**config.mk**
```make
export PLATFORM = ihp-sg13g2
export DESIGN_NAME = ft245_fifo_responder_flat
export DESIGN_NICKNAME = d
export VERILOG_FILES = /design/src/rtl/ft245_fifo_responder_if.sv /design/src/rtl/ft245_fifo_responder.sv /design/src/flat_wrapper.sv
export SDC_FILE = /design/constraint.sdc
export NUM_CORES = 1
export LEC_CHECK = 0
export ABC_AREA = 1
export ABC_CLOCK_PERIOD_IN_PS = 1500
export BUFFER_PORTS_ARGS = -buffer_cell sg13g2_buf_2
export CAP_MARGIN = 30
export CORE_ASPECT_RATIO = 1.25
export CORE_MARGIN = 25
export CORE_UTILIZATION = 55
export CTS_CLUSTER_SIZE = 6
export DETAILED_ROUTE_END_ITERATION = 8
export PLACE_DENSITY = 0.79
export SLEW_MARGIN = 5
export SYNTH_ARGS = -nofsm -noshare
export SYNTH_HDL_FRONTEND = slang
export SYNTH_SLANG_ARGS = --single-unit
```
**constraint.sdc**
```tcl
create_clock -name clk -period 1.5 [get_ports clk]
set_input_delay 0.3 -clock clk [delete_from_list [all_inputs] [get_ports clk]]
set_output_delay 0.3 -clock clk [all_outputs]
set_load 0.02 [all_outputs]
```
**src/rtl/ft245_fifo_responder_if.sv**
```systemverilog
`default_nettype none
// ============================================================================
// Module   : ft245_fifo_responder_if
// Brief    : FT245 strobe/data bus plus host-side byte streams.
// Revision : 1.0 - initial release
// ============================================================================
interface ft245_fifo_responder_if;
  logic       rd;
  logic       wr;
  logic [7:0] usbx_in;
  logic [7:0] usbx_out;
  logic       usbx_oe;
  logic       rxf;
  logic       txe;
  logic [7:0] host_rx_data;
  logic       host_rx_valid;
  logic       host_rx_ready;
  logic [7:0] host_tx_data;
  logic       host_tx_valid;
  logic       host_tx_ready;

  modport master (
    output rd, wr, usbx_in, host_rx_data, host_rx_valid, host_tx_ready,
    input  usbx_out, usbx_oe, rxf, txe, host_rx_ready, host_tx_data, host_tx_valid
  );

  modport slave (
    input  rd, wr, usbx_in, host_rx_data, host_rx_valid, host_tx_ready,
    output usbx_out, usbx_oe, rxf, txe, host_rx_ready, host_tx_data, host_tx_valid
  );
endinterface
`default_nettype wire

```
**src/rtl/ft245_fifo_responder.sv**
```systemverilog
`default_nettype none
// ============================================================================
// Module   : ft245_fifo_responder
// Brief    : FT245-style device end: RX/TX byte FIFOs answering RD/WR strobes
//            with FT245 flag and bus timing. Optional macro FT245_LOOPBACK_EN
//            adds a loopback input routing the TX FIFO into the RX FIFO.
// Revision : 1.0 - initial release
// ============================================================================
module ft245_fifo_responder #(
  parameter int RX_AW     = 4,
  parameter int TX_AW     = 4,
  parameter int RD_LAT    = 2,   // >= 1
  parameter int PRECHARGE = 3    // >= 1
) (
  input  logic                  clk,
  input  logic                  rst,
`ifdef FT245_LOOPBACK_EN
  input  logic                  loopback,
`endif
  ft245_fifo_responder_if.slave bus,
  output logic [RX_AW:0]        rx_level,
  output logic [TX_AW:0]        tx_level,
  output logic                  proto_err
);

  localparam int RX_DEPTH = 1 << RX_AW;
  localparam int TX_DEPTH = 1 << TX_AW;
  localparam int CNT_MAX  = (RD_LAT > PRECHARGE) ? RD_LAT : PRECHARGE;
  localparam int CNT_W    = (CNT_MAX > 1) ? $clog2(CNT_MAX) : 1;
  localparam logic [CNT_W-1:0] RD_LAST  = CNT_W'(RD_LAT - 1);
  localparam logic [CNT_W-1:0] PRE_LAST = CNT_W'(PRECHARGE - 1);

  typedef enum logic [1:0] {R_IDLE, R_WAIT, R_DRIVE, R_PRE} rx_state_t;
  typedef enum logic [1:0] {T_IDLE, T_ACTIVE, T_PRE} tx_state_t;

  rx_state_t rx_state_q, rx_state_d;
  tx_state_t tx_state_q, tx_state_d;

  logic             rd_q, wr_q;
  logic [CNT_W-1:0] rx_cnt_q, rx_cnt_d;
  logic [CNT_W-1:0] tx_cnt_q, tx_cnt_d;
  logic             rxf_q, rxf_d;
  logic             txe_q, txe_d;
  logic             oe_q, oe_d;
  logic [7:0]       out_q, out_d;
  logic [7:0]       cap_q, cap_d;
  logic             proto_q, proto_d;

  logic [RX_AW:0]   rx_wptr_q, rx_wptr_d, rx_rptr_q, rx_rptr_d;
  logic [TX_AW:0]   tx_wptr_q, tx_wptr_d, tx_rptr_q, tx_rptr_d;
  logic [7:0]       rx_mem_q [RX_DEPTH];
  logic [7:0]       tx_mem_q [TX_DEPTH];

  logic       loop_en;
  logic       rx_full, rx_empty, tx_full, tx_empty;
  logic [7:0] rx_head, tx_head;
  logic       loop_move;
  logic       host_rx_push, host_tx_pop;
  logic       rx_push, rx_pop, tx_push, tx_pop;
  logic [7:0] rx_push_data;
  logic       rd_fall, rd_rise, wr_rise, wr_fall;

`ifdef FT245_LOOPBACK_EN
  assign loop_en = loopback;
`else
  assign loop_en = 1'b0;
`endif

  assign rx_empty = (rx_wptr_q == rx_rptr_q);
  assign rx_full  = (rx_wptr_q[RX_AW] != rx_rptr_q[RX_AW]) &&
                    (rx_wptr_q[RX_AW-1:0] == rx_rptr_q[RX_AW-1:0]);
  assign tx_empty = (tx_wptr_q == tx_rptr_q);
  assign tx_full  = (tx_wptr_q[TX_AW] != tx_rptr_q[TX_AW]) &&
                    (tx_wptr_q[TX_AW-1:0] == tx_rptr_q[TX_AW-1:0]);
  assign rx_level = rx_wptr_q - rx_rptr_q;
  assign tx_level = tx_wptr_q - tx_rptr_q;
  assign rx_head  = rx_mem_q[rx_rptr_q[RX_AW-1:0]];
  assign tx_head  = tx_mem_q[tx_rptr_q[TX_AW-1:0]];

  assign bus.host_rx_ready = ~rx_full & ~loop_en;
  assign bus.host_tx_valid = ~tx_empty & ~loop_en;
  assign bus.host_tx_data  = tx_head;
  assign bus.usbx_out      = out_q;
  assign bus.usbx_oe       = oe_q;
  assign bus.rxf           = rxf_q;
  assign bus.txe           = txe_q;
  assign proto_err         = proto_q;

  assign loop_move    = loop_en & ~tx_empty & ~rx_full;
  assign host_rx_push = bus.host_rx_valid & bus.host_rx_ready;
  assign host_tx_pop  = bus.host_tx_valid & bus.host_tx_ready;
  assign rx_push      = host_rx_push | loop_move;
  assign rx_push_data = loop_en ? tx_head : bus.host_rx_data;
  assign tx_pop       = host_tx_pop | loop_move;

  assign rd_fall = rd_q & ~bus.rd;
  assign rd_rise = ~rd_q & bus.rd;
  assign wr_rise = bus.wr & ~wr_q;
  assign wr_fall = ~bus.wr & wr_q;

  always_comb begin
    rx_state_d = rx_state_q;
    tx_state_d = tx_state_q;
    rx_cnt_d   = rx_cnt_q;
    tx_cnt_d   = tx_cnt_q;
    rxf_d      = rxf_q;
    txe_d      = txe_q;
    oe_d       = oe_q;
    out_d      = out_q;
    cap_d      = cap_q;
    proto_d    = proto_q;
    rx_pop     = 1'b0;
    tx_push    = 1'b0;

    case (rx_state_q)
      R_IDLE: begin
        rxf_d    = rx_empty;
        rx_cnt_d = '0;
        if (rd_fall) begin
          if (rxf_q) proto_d = 1'b1;
          else       rx_state_d = R_WAIT;
        end
      end
      R_WAIT, R_DRIVE: begin
        if (rx_state_q == R_WAIT) out_d = rx_head;
        if (rd_rise) begin
          rx_pop     = 1'b1;
          oe_d       = 1'b0;
          rxf_d      = 1'b1;
          rx_cnt_d   = '0;
          rx_state_d = R_PRE;
        end else if (rx_state_q == R_WAIT) begin
          if (rx_cnt_q == RD_LAST) begin
            oe_d       = 1'b1;
            rx_state_d = R_DRIVE;
          end else begin
            rx_cnt_d = rx_cnt_q + CNT_W'(1);
          end
        end
      end
      R_PRE: begin
        rxf_d = 1'b1;
        // A strobe while the flag is still precharged is a protocol error too.
        if (rd_fall) proto_d = 1'b1;
        if (rx_cnt_q == PRE_LAST) begin
          rx_cnt_d   = '0;
          rx_state_d = R_IDLE;
        end else begin
          rx_cnt_d = rx_cnt_q + CNT_W'(1);
        end
      end
      default: rx_state_d = R_IDLE;
    endcase

    case (tx_state_q)
      T_IDLE: begin
        txe_d    = tx_full;
        tx_cnt_d = '0;
        if (wr_rise) begin
          if (txe_q) begin
            proto_d = 1'b1;
          end else begin
            cap_d      = bus.usbx_in;
            tx_state_d = T_ACTIVE;
          end
        end
      end
      T_ACTIVE: begin
        if (bus.wr) cap_d = bus.usbx_in;
        if (wr_fall) begin
          tx_push    = 1'b1;
          txe_d      = 1'b1;
          tx_cnt_d   = '0;
          tx_state_d = T_PRE;
        end
      end
      T_PRE: begin
        txe_d = 1'b1;
        if (wr_rise) proto_d = 1'b1;
        if (tx_cnt_q == PRE_LAST) begin
          tx_cnt_d   = '0;
          tx_state_d = T_IDLE;
        end else begin
          tx_cnt_d = tx_cnt_q + CNT_W'(1);
        end
      end
      default: tx_state_d = T_IDLE;
    endcase

    rx_wptr_d = rx_wptr_q + {{RX_AW{1'b0}}, rx_push};
    rx_rptr_d = rx_rptr_q + {{RX_AW{1'b0}}, rx_pop};
    tx_wptr_d = tx_wptr_q + {{TX_AW{1'b0}}, tx_push};
    tx_rptr_d = tx_rptr_q + {{TX_AW{1'b0}}, tx_pop};
  end

  // Edge registers track the pins even in reset so a strobe held across
  // reset release is not seen as a fresh edge.
  always_ff @(posedge clk) begin
    rd_q <= bus.rd;
    wr_q <= bus.wr;
  end

  always_ff @(posedge clk) begin
    if (rst) begin
      rx_state_q <= R_IDLE;
      tx_state_q <= T_IDLE;
      rx_cnt_q   <= '0;
      tx_cnt_q   <= '0;
      rxf_q      <= 1'b1;
      txe_q      <= 1'b1;
      oe_q       <= 1'b0;
      out_q      <= 8'h00;
      cap_q      <= 8'h00;
      proto_q    <= 1'b0;
      rx_wptr_q  <= '0;
      rx_rptr_q  <= '0;
      tx_wptr_q  <= '0;
      tx_rptr_q  <= '0;
    end else begin
      rx_state_q <= rx_state_d;
      tx_state_q <= tx_state_d;
      rx_cnt_q   <= rx_cnt_d;
      tx_cnt_q   <= tx_cnt_d;
      rxf_q      <= rxf_d;
      txe_q      <= txe_d;
      oe_q       <= oe_d;
      out_q      <= out_d;
      cap_q      <= cap_d;
      proto_q    <= proto_d;
      rx_wptr_q  <= rx_wptr_d;
      rx_rptr_q  <= rx_rptr_d;
      tx_wptr_q  <= tx_wptr_d;
      tx_rptr_q  <= tx_rptr_d;
    end
  end

  always_ff @(posedge clk) begin
    if (!rst && rx_push) rx_mem_q[rx_wptr_q[RX_AW-1:0]] <= rx_push_data;
    if (!rst && tx_push) tx_mem_q[tx_wptr_q[TX_AW-1:0]] <= cap_q;
  end

endmodule
`default_nettype wire
```
**src/flat_wrapper.sv**
```systemverilog
// flat-port wrapper written by rule: the top's interface ports become plain ports
module ft245_fifo_responder_flat 
#(
  parameter int RX_AW     = 4,
  parameter int TX_AW     = 4,
  parameter int RD_LAT    = 2,          
  parameter int PRECHARGE = 3           
)
  (clk, rst, rx_level, tx_level, proto_err, bus_rd, bus_wr, bus_usbx_in, bus_host_rx_data, bus_host_rx_valid, bus_host_tx_ready, bus_usbx_out, bus_usbx_oe, bus_rxf, bus_txe, bus_host_rx_ready, bus_host_tx_data, bus_host_tx_valid);
  ft245_fifo_responder_if bus_i ();
  input  logic clk;
  input  logic rst;
  output logic [RX_AW:0] rx_level;
  output logic [TX_AW:0] tx_level;
  output logic proto_err;
  input wire logic [$bits(bus_i.rd)-1:0] bus_rd;
  input wire logic [$bits(bus_i.wr)-1:0] bus_wr;
  input wire logic [$bits(bus_i.usbx_in)-1:0] bus_usbx_in;
  input wire logic [$bits(bus_i.host_rx_data)-1:0] bus_host_rx_data;
  input wire logic [$bits(bus_i.host_rx_valid)-1:0] bus_host_rx_valid;
  input wire logic [$bits(bus_i.host_tx_ready)-1:0] bus_host_tx_ready;
  output wire logic [$bits(bus_i.usbx_out)-1:0] bus_usbx_out;
  output wire logic [$bits(bus_i.usbx_oe)-1:0] bus_usbx_oe;
  output wire logic [$bits(bus_i.rxf)-1:0] bus_rxf;
  output wire logic [$bits(bus_i.txe)-1:0] bus_txe;
  output wire logic [$bits(bus_i.host_rx_ready)-1:0] bus_host_rx_ready;
  output wire logic [$bits(bus_i.host_tx_data)-1:0] bus_host_tx_data;
  output wire logic [$bits(bus_i.host_tx_valid)-1:0] bus_host_tx_valid;
  assign bus_i.rd = bus_rd;
  assign bus_i.wr = bus_wr;
  assign bus_i.usbx_in = bus_usbx_in;
  assign bus_i.host_rx_data = bus_host_rx_data;
  assign bus_i.host_rx_valid = bus_host_rx_valid;
  assign bus_i.host_tx_ready = bus_host_tx_ready;
  assign bus_usbx_out = bus_i.usbx_out;
  assign bus_usbx_oe = bus_i.usbx_oe;
  assign bus_rxf = bus_i.rxf;
  assign bus_txe = bus_i.txe;
  assign bus_host_rx_ready = bus_i.host_rx_ready;
  assign bus_host_tx_data = bus_i.host_tx_data;
  assign bus_host_tx_valid = bus_i.host_tx_valid;
  ft245_fifo_responder #(.RX_AW(RX_AW), .TX_AW(TX_AW), .RD_LAT(RD_LAT), .PRECHARGE(PRECHARGE)) u_core (.clk(clk), .rst(rst), .bus(bus_i), .rx_level(rx_level), .tx_level(tx_level), .proto_err(proto_err));
endmodule
```
### Yosys cells after proc, flatten, opt, wreduce, memory -nomap -nowiden

Memory sizes are Yosys's and may differ from the RTL's. A register that Yosys moved wholly into a read port is not among the register bits.
Cells that the tools add are included.

| operators by class | value |
|---|---|
| add/subtract/negate cells | 8 |
| equality and inequality tests | 26 |
| mux-type cells | 48 |
| bitwise gates (word level) | 12 |
| reduce and logical (&&, ||, !) cells | 19 |

Operators by type and width:

| cell | number |
|---|---|
| 2-bit two-way mux | 16 |
| 8-bit two-way mux | 3 |
| 2-bit one-hot mux with 3 select lines | 4 |
| 5-bit by 1-bit adder with 5-bit output | 4 |
| 1-bit two-way mux | 19 |
| 8-bit one-hot mux with 2 select lines | 1 |
| 2-bit by 1-bit != test with 1-bit output (second input constant) | 6 |
| 2-bit == test (second input constant) | 5 |
| 5-bit == test | 2 |
| 5-bit subtractor | 2 |
| 4-bit == test | 2 |
| 4-bit AND reduction | 2 |
| 1-bit bitwise AND | 6 |
| 2-bit by 1-bit == test with 1-bit output (second input constant) | 3 |
| 2-bit != test (second input constant) | 3 |
| 3-bit by 1-bit != test with 1-bit output (second input constant) | 2 |
| 1-bit inverter | 6 |
| 1-bit one-hot mux with 3 select lines | 2 |
| 2-bit AND reduction | 3 |
| 2-bit nonzero test | 3 |
| 5-bit AND reduction | 1 |
| 2-bit by 1-bit adder with 2-bit output (second input constant) | 2 |
| 1-bit logical AND | 4 |
| 2-bit zero test | 2 |
| other kinds (8) | 10 |

| word-level totals | value |
|---|---|
| register bits | 42 |
| memory bits (writable) | 256 |
| input bits | 22 |
| output and inout bits | 32 |
| logic and storage cells | 130 |
| memories | 2 |

Memories:

| memory | words | width | rd ports | clocked after memory_dff | write ports | RTL line | RTL |
|---|---|---|---|---|---|---|---|
| u_core.rx_mem_q | 16 | 8 | 1 | 1 | 1 | ft245_fifo_responder.sv:51 | `logic [7:0] rx_mem_q [RX_DEPTH];` |
| u_core.tx_mem_q | 16 | 8 | 1 | 1 | 1 | ft245_fifo_responder.sv:52 | `logic [7:0] tx_mem_q [TX_DEPTH];` |

### Depth between registers and ports, before layout

Gate-level depths: netlist of the first run.

| logic depth | value |
|---|---|
| depth in word-level cells | 7 |
| depth in mapped cells | 13 |
| mapped depth without buffers | 11 |

### Worst setup path before layout of the first run

No wires, ideal clock.

| path | value |
|---|---|
| kind | reg-to-reg |
| start point | reg u_core.rx_wptr_q[2] |
| end point | mem u_core.rx_mem_q[15][7] |
| setup time | 0.128 ns |
| arrival time | 1.158 ns |
| required time | 1.372 ns |
| setup slack | 0.214 ns |
| stages on the path, launching flop included | 12 |
| clock period less this slack | 1.286 ns |
| path through | dfrbpq_1 -> buf_8 -> xnor2_1 -> nand2_2 -> nor2_2 -> nand2_2 -> nand3_1 -> buf_4 -> nor3_2 -> nand2_2 -> buf_8 -> o21ai_1 |

| on the way | value |
|---|---|
| longest elaborated chain between the ends | 7 |

Ends and longest elaborated chain:

| item | RTL line | RTL |
|---|---|---|
| from (decl) | ft245_fifo_responder.sv:49 | `logic [RX_AW:0] rx_wptr_q, rx_wptr_d, rx_rptr_q, rx_rptr_d;` |
| from (signal assigned) | ft245_fifo_responder.sv:230 | `rx_wptr_q <= rx_wptr_d;` |
| 4-bit == test | ft245_fifo_responder.sv:71 | `(rx_wptr_q[RX_AW-1:0] == rx_rptr_q[RX_AW-1:0]);` |
| 1-bit logical AND | ft245_fifo_responder.sv:70 | `assign rx_full = (rx_wptr_q[RX_AW] != rx_rptr_q[RX_AW]) &&` |
| 1-bit inverter | ft245_fifo_responder.sv:80 | `assign bus.host_rx_ready = ~rx_full & ~loop_en;` |
| net bus_host_rx_ready | flat_wrapper.sv:26 | `output wire logic [$bits(bus_i.host_rx_ready)-1:0] bus_host_rx_ready;` |
| 1-bit bitwise AND | ft245_fifo_responder.sv:90 | `assign host_rx_push = bus.host_rx_valid & bus.host_rx_ready;` |
| 1-bit logical AND | ft245_fifo_responder.sv:238 | `if (!rst && rx_push) rx_mem_q[rx_wptr_q[RX_AW-1:0]] <= rx_push_data;` |
| 1-bit two-way mux | ft245_fifo_responder.sv:238 |  |
| 1-bit two-way mux (implied by the code) | ft245_fifo_responder.sv:238 |  |
| to (decl) | ft245_fifo_responder.sv:51 |  |

The timed path passes the listed nets, and every way through them passes these cells.

==> impl_metrics.ini, run 1 <==
[power]
power.density_nw_per_um2 = 619.9
vdd_drop_max_mv = 12.85
cellLeakagePower_nw = 1125

[outcome]
violations = setup timing
status = complete, but fails checks

[cells_and_area]
final_net_count = 2333
layout-drive-gt1-share_pct = 13.61
final_cells = 2314
design_area_sq_um = 34620
antenna_cells = 0
area_delta_synth_final_pct = 27.76

[synth]
synth_commonest_cells = o21ai_1 (404), nand2_1 (315), dfrbpq_1 (306)
syn_area_per_cell_sq_um = 15.45
synth_area_leaders = dfrbpq_1 (55%), o21ai_1 (14%), nand2_1 (8.4%)
yosysSeqAreaShare_pct = 55.33
ys_warn_count = 1
synth_area_sq_um = 27090
synth_top_cell_by_area = dfrbpq_1
syn_inst = 1754
post_synth_num_cell_types = 29
ys_seq_elements = 306
yosysMostFrequentCell = o21ai_1
yosys_most_used_dff = dfrbpq_1
yosysTopAreaCellShare_pct = 55.33

[clocking]
cts.path.max_buffers = 3
cts.sinks = 306
cts_made_buffers = 60
cts_root_buf = buf_8
cts_max_level = 3
clk_pin_slew_worst_paths_ns = 0.03
clock_latency_ns = 0.33
tritoncts = built

[global_routing]
grt_overflow = 0
grt_pass1_wl_mm = 86.93
antenna_found_initial = 0
track_usage_pct = 9.856
grt_start_max_net_pins = 9
first_global_vias = 12780

[floorplanning]
start_util_pct = 55.76
core_area_sq_um = 48590
fp.dieH_um = 298.2
ios = 54
die_w_um = 248.5
die_area_sq_um = 74100
tap_cells = 0
fp-row-count = 65

[critical_path]
required_ns = 1.20
worstPathArrival_ns = 1.39
endpoint_kind = primary output
crit_fanout = 5
crit_path_start_kind = flip-flop
crit_type = reg2out

[detailed_routing]
vias = 13870
route.detailed.drc = 0
wire_per_inst_um = 25.18
drtPass1Iterations = 5
ant_nets = 0
drt-initial-drc-count = 1119
viasPerCell = 5.996
wirelength_mm = 58.27

[placed_design]
port_buffers = 53
dp_slack_ns = -0.02800
place_area_sq_um = 30510
dp.cells = 2208
dp_hpwl_mm = 42.04
gp_congestion = 0.4809

[sta]
layout_setup_ws_ns = -0.1929
post-route-period-util_pct = 112.9
drv_slew = 0
hold_viol_final = 0
clock_skew_ns = 0.007711
finalSetupViolCount = 15
max_freq_ghz = 0.5907
worst_slew_pin_slew_ns = 0.3710
drv_fanout = 0
period_needed_ns = 1.693
rsz0062_at_grt = yes
relSlewSlack_pct = 85.21

[flow_run]
drv_cap = 0

[hold_path]
worstHoldPathType = in2reg
[per-stage QoR]
step / util [%] / setup TNS (ns) / hold WS [ns] / total power, mW
floorplan: - / 0 / 0.2655 / 12.53
global placement: 62.78 / 0 / 0.2742 / 12.95
detailed placement: 62.80 / -0.04887 / 0.2786 / 12.99
CTS: 69.96 / -1.780 / 0.04719 / 21.43
global route: 71.24 / -4.337 / 0.03504 / 21.97
finish: 71.24 / -1.972 / 0.07138 / 21.46
[final timing paths]
path | slack [ns] | start | endpoint | depth (start not counted)
setup / recovery | -0.19 | u_core.tx_rptr_q[2] | bus_host_tx_data[4] | 9
hold reg to reg | 0.28 | u_core.tx_mem_q[14][1] | u_core.tx_mem_q[14][1] | 2
setup reg to reg | 0.01 | u_core.tx_rptr_q[2] | u_core.tx_rptr_q[4] | 11
hold / removal | 0.07 | bus_rd | u_core.rd_q | 1
[cell usage in the layout, fill, tap and decap left out, types with 17 or more instances in the layout]
master	instances
a21oi_2	18
buf_8	32
nand3_1	77
nand2_2	36
buf_4	23
tiehi	306
a21oi_1	131
nor2_1	69
dfrbpq_1	299
o21ai_1	404
buf_1	156
buf_16	68
nand2b_1	17
inv_1	151
buf_2	106
nor3_1	26
nand2_1	308
[final cells by class]
class / instances / area, sq um
Clock buffer: 65 / 2752
Fill cell: 2123 / 13970
Inverter: 158 / 883.6
Multi-Input combinational cell: 1159 / 10240
Sequential cell: 306 / 15000
Tie cell: 306 / 2221
Timing Repair Buffer: 320 / 3514
[sequential cells by signal, summed over array words and instances (netlist names), 5 cells and up]
register	cells
u_core.bus.usbx_out	8
u_core.cap_q	8
u_core.rx_mem_q	128
u_core.rx_rptr_q	5
u_core.rx_wptr_q	5
u_core.tx_mem_q	128
u_core.tx_rptr_q	5
u_core.tx_wptr_q	5
[worst max-delay path: stages (launching register included)]
cell      delay (ns)
dfrbpq_2        0.22
inv_4           0.04
buf_8           0.08
buf_8           0.08
buf_8           0.07
o21ai_1         0.12
nand3_1         0.18
nand3_1         0.09
nand2_2         0.08
buf_8           0.09
[where the power goes]
part | internal, mW | switching, mW
Combinational | 0.449 | 0.868
Clock | 5.81 | 2.63
Sequential | 11.5 | 0.152
[metal layers]
metal / share of wire [%] / track usage [%] / up-vias / wire length, um
Metal4: 8.0 / 0.6383 / 4 / 4645
Metal5: 0.029 / 0 / - / 17
Metal3: 35 / 12.46 / 670 / 20580
Metal1: - / - / 6862 / -
Metal2: 57 / 28.04 / 6338 / 33040
[what timing repair did]
action | in CTS | in global routing
resized for setup | 98 | 76
endpoints found under the setup margin | 15 | 151
pin swaps | 38 | 34
hold buffers | 0 | 0
setup buffers | 25 | 20
[kinds of logic (layout without fill, tap and decap cells)]
| logic type | Yosys count | in the layout | share of synthesized area, % |
|---|---|---|---|
| other | 1 | 306 | 0.02679 |
| AOI/OAI and AO/OA | 575 | 575 | 19.49 |
| xor gates and xnor gates | 18 | 18 | 0.9643 |
| buffers and inverters | 288 | 543 | 7.480 |
| DFF | 306 | 306 | 55.33 |
| and+or+nand+nor | 566 | 566 | 16.71 |
No activity file was read; power rests on OpenSTA's default activity.
==> run 2, diff against run 1 <==
- BUFFER_PORTS_ARGS: -buffer_cell sg13g2_buf_2 -> -buffer_cell sg13g2_buf_4
- SLEW_MARGIN: 5 -> not set
==> run 2 against run 1 <==
  * The flow still finishes with violations (setup timing)
  * First-iteration DRC count is 15% lower
  * Power is 0.17% higher
  * Combinational power hardly changed
  * Clock-buffer cell count stayed put
  * Cell count is 0.17% lower
  * Wire length is 2.9% lower
  * Non-clock buffer count is 4 lower
  * Fmax is 0.86% higher
  * Clock power hardly changed
  * Critical path type unchanged
  * Die area stayed put
  * Highest routed layer unchanged
==> impl_metrics.ini, run 2 (synthesis gave the netlist of run 1 again) <==
[cells_and_area]
multi_input_area_sq_um = 10170
final_cell_mix = o21ai_1 (404), nand2_1 (309), tiehi (306)
area_delta_synth_final_pct = 27.04
design_area_sq_um = 34420
layout_commonest_cell = o21ai_1
antenna_cells = 0
final_cells = 2310
ff_latch_area_sq_um = 15000
num-fill-cells = 2160
layout-drive-gt1-share_pct = 12.60
final_net_count = 2329

[sta]
clock_skew_ns = 0.01306
worst_slew_pin_slew_ns = 0.3576
drv_fanout = 0
setup_tns_ns = -1.468
hold_viol_final = 0
finalSetupViolCount = 14
post-route-period-util_pct = 111.9
max_freq_ghz = 0.5958
drv_slew = 0
period_needed_ns = 1.678
rsz0062_at_grt = yes
relSlewSlack_pct = 85.74
layout_setup_ws_ns = -0.1785

[placed_design]
port_buffers = 53
dp_hpwl_mm = 42.61
place_area_sq_um = 30870
gp_congestion = 0.5139
dp.cells = 2212
dp_slack_ns = -0.005101

[floorplanning]
fp-row-count = 65
start_util_pct = 55.76
die_area_sq_um = 74100
core_area_sq_um = 48590
ios = 54
fp.dieH_um = 298.2
die_w_um = 248.5
tap_cells = 0

[clocking]
cts_root_buf = buf_8
tritoncts = built
ctsHoldBuffers = 0
cts.sinks = 306
clk_pin_slew_worst_paths_ns = 0.02
cts.path.max_buffers = 3
cts_max_level = 3
cts_made_buffers = 60
clock_latency_ns = 0.34

[critical_path]
required_ns = 1.20
endpoint_kind = primary output
crit_type = reg2out
crit_fanout = 8
crit_path_start_kind = flip-flop
worstPathArrival_ns = 1.38

[power]
power.density_nw_per_um2 = 624.4
p_sw_share_pct = 16.95
power_frac_clock_pct = 39.4
intPower_mw = 17.85
p_switching_mw = 3.643
combinationalPowerShare_pct = 6.3
total_power_mw = 21.49
pwr-share-seq_pct = 54.4
vdd_drop_max_mv = 19.15
cellLeakagePower_nw = 1127

[detailed_routing]
viasPerCell = 5.924
dr.max_layer_used = Metal5
vias = 13690
route.detailed.drc = 0
routed-wl-metal3_mm = 19.86
ant_nets = 0
metal2Wirelength_mm = 31.79
wl_metal4_mm = 4.919
drt-initial-drc-count = 948
drtPass1Iterations = 4
wirelength_mm = 56.61
wire_per_inst_um = 24.51

[hold_path]
worstHoldPathType = in2reg

[flow_run]
drv_cap = 0

[global_routing]
grt_pass1_wl_mm = 87.11
antenna_found_initial = 0
first_global_vias = 12840
grt_overflow = 0
grt_start_max_net_pins = 9
track_usage_pct = 9.854

[outcome]
status = complete, but fails checks
violations = setup timing
## run 2: path summary, 6_finish.rpt
kind,startpoint,to,depth (start not counted),slack [ns]
min,bus_rd,u_core.rd_q,1,0.06
min reg2reg,u_core.rx_mem_q[6][6],u_core.rx_mem_q[6][6],2,0.29
max reg2reg,u_core.rx_rptr_q[1],u_core.rx_wptr_q[4],15,0.02
max,u_core.tx_rptr_q[2],bus_host_tx_data[3],8,-0.18
## run 2: area by class of cell
type | count | share of cell area (%)
timing repair buffer | 316 | 9.878
inverter | 158 | 2.541
multi-input combinational | 1159 | 29.54
clock buffer | 65 | 7.996
sequential | 306 | 43.59
tie | 306 | 6.452
## run 2: worst max-delay path: stages, from the launching register on
cell      delay [ns]
dfrbpq_2        0.21
inv_2           0.06
buf_8           0.09
buf_8           0.08
o21ai_1         0.13
nand3_1         0.19
nand3_1         0.09
o21ai_1         0.08
buf_4           0.11
## run 2: metal layers
| metal | track usage, % | up-vias |
|---|---|---|
| Metal1 | - | 6855 |
| Metal2 | 27.97 | 6197 |
| Metal3 | 12.40 | 623 |
| Metal4 | 0.7775 | 10 |
| Metal5 | 0 | - |
## run 2: through the flow
stage / hold WS [ns] / util, %
finish: 0.06488 / 70.84
detailed placement: 0.2803 / 63.53
floorplan: 0.2655 / -
global route: 0.007900 / 70.84
CTS: 0.03875 / 70.09
global placement: 0.2755 / 63.53
## run 2: repair_timing
action / CTS / global route
setup buffers: 15 / 21
pin swaps: 30 / 36
setup endpoints to repair: 16 / 150
gates cloned: 0 / 0
gates resized for setup: 69 / 55
## run 2: power groups by stage
stage | registers, mW | logic (mW) | clock network, mW
2_1_floorplan | 11.8 | 0.773 | 0
3_3_place_gp | 11.8 | 1.24 | 0
3_5_place_dp | 11.8 | 1.27 | 0
4_1_cts | 11.7 | 1.31 | 8.49
5_1_grt | 11.7 | 1.50 | 8.80
6_report | 11.7 | 1.35 | 8.46
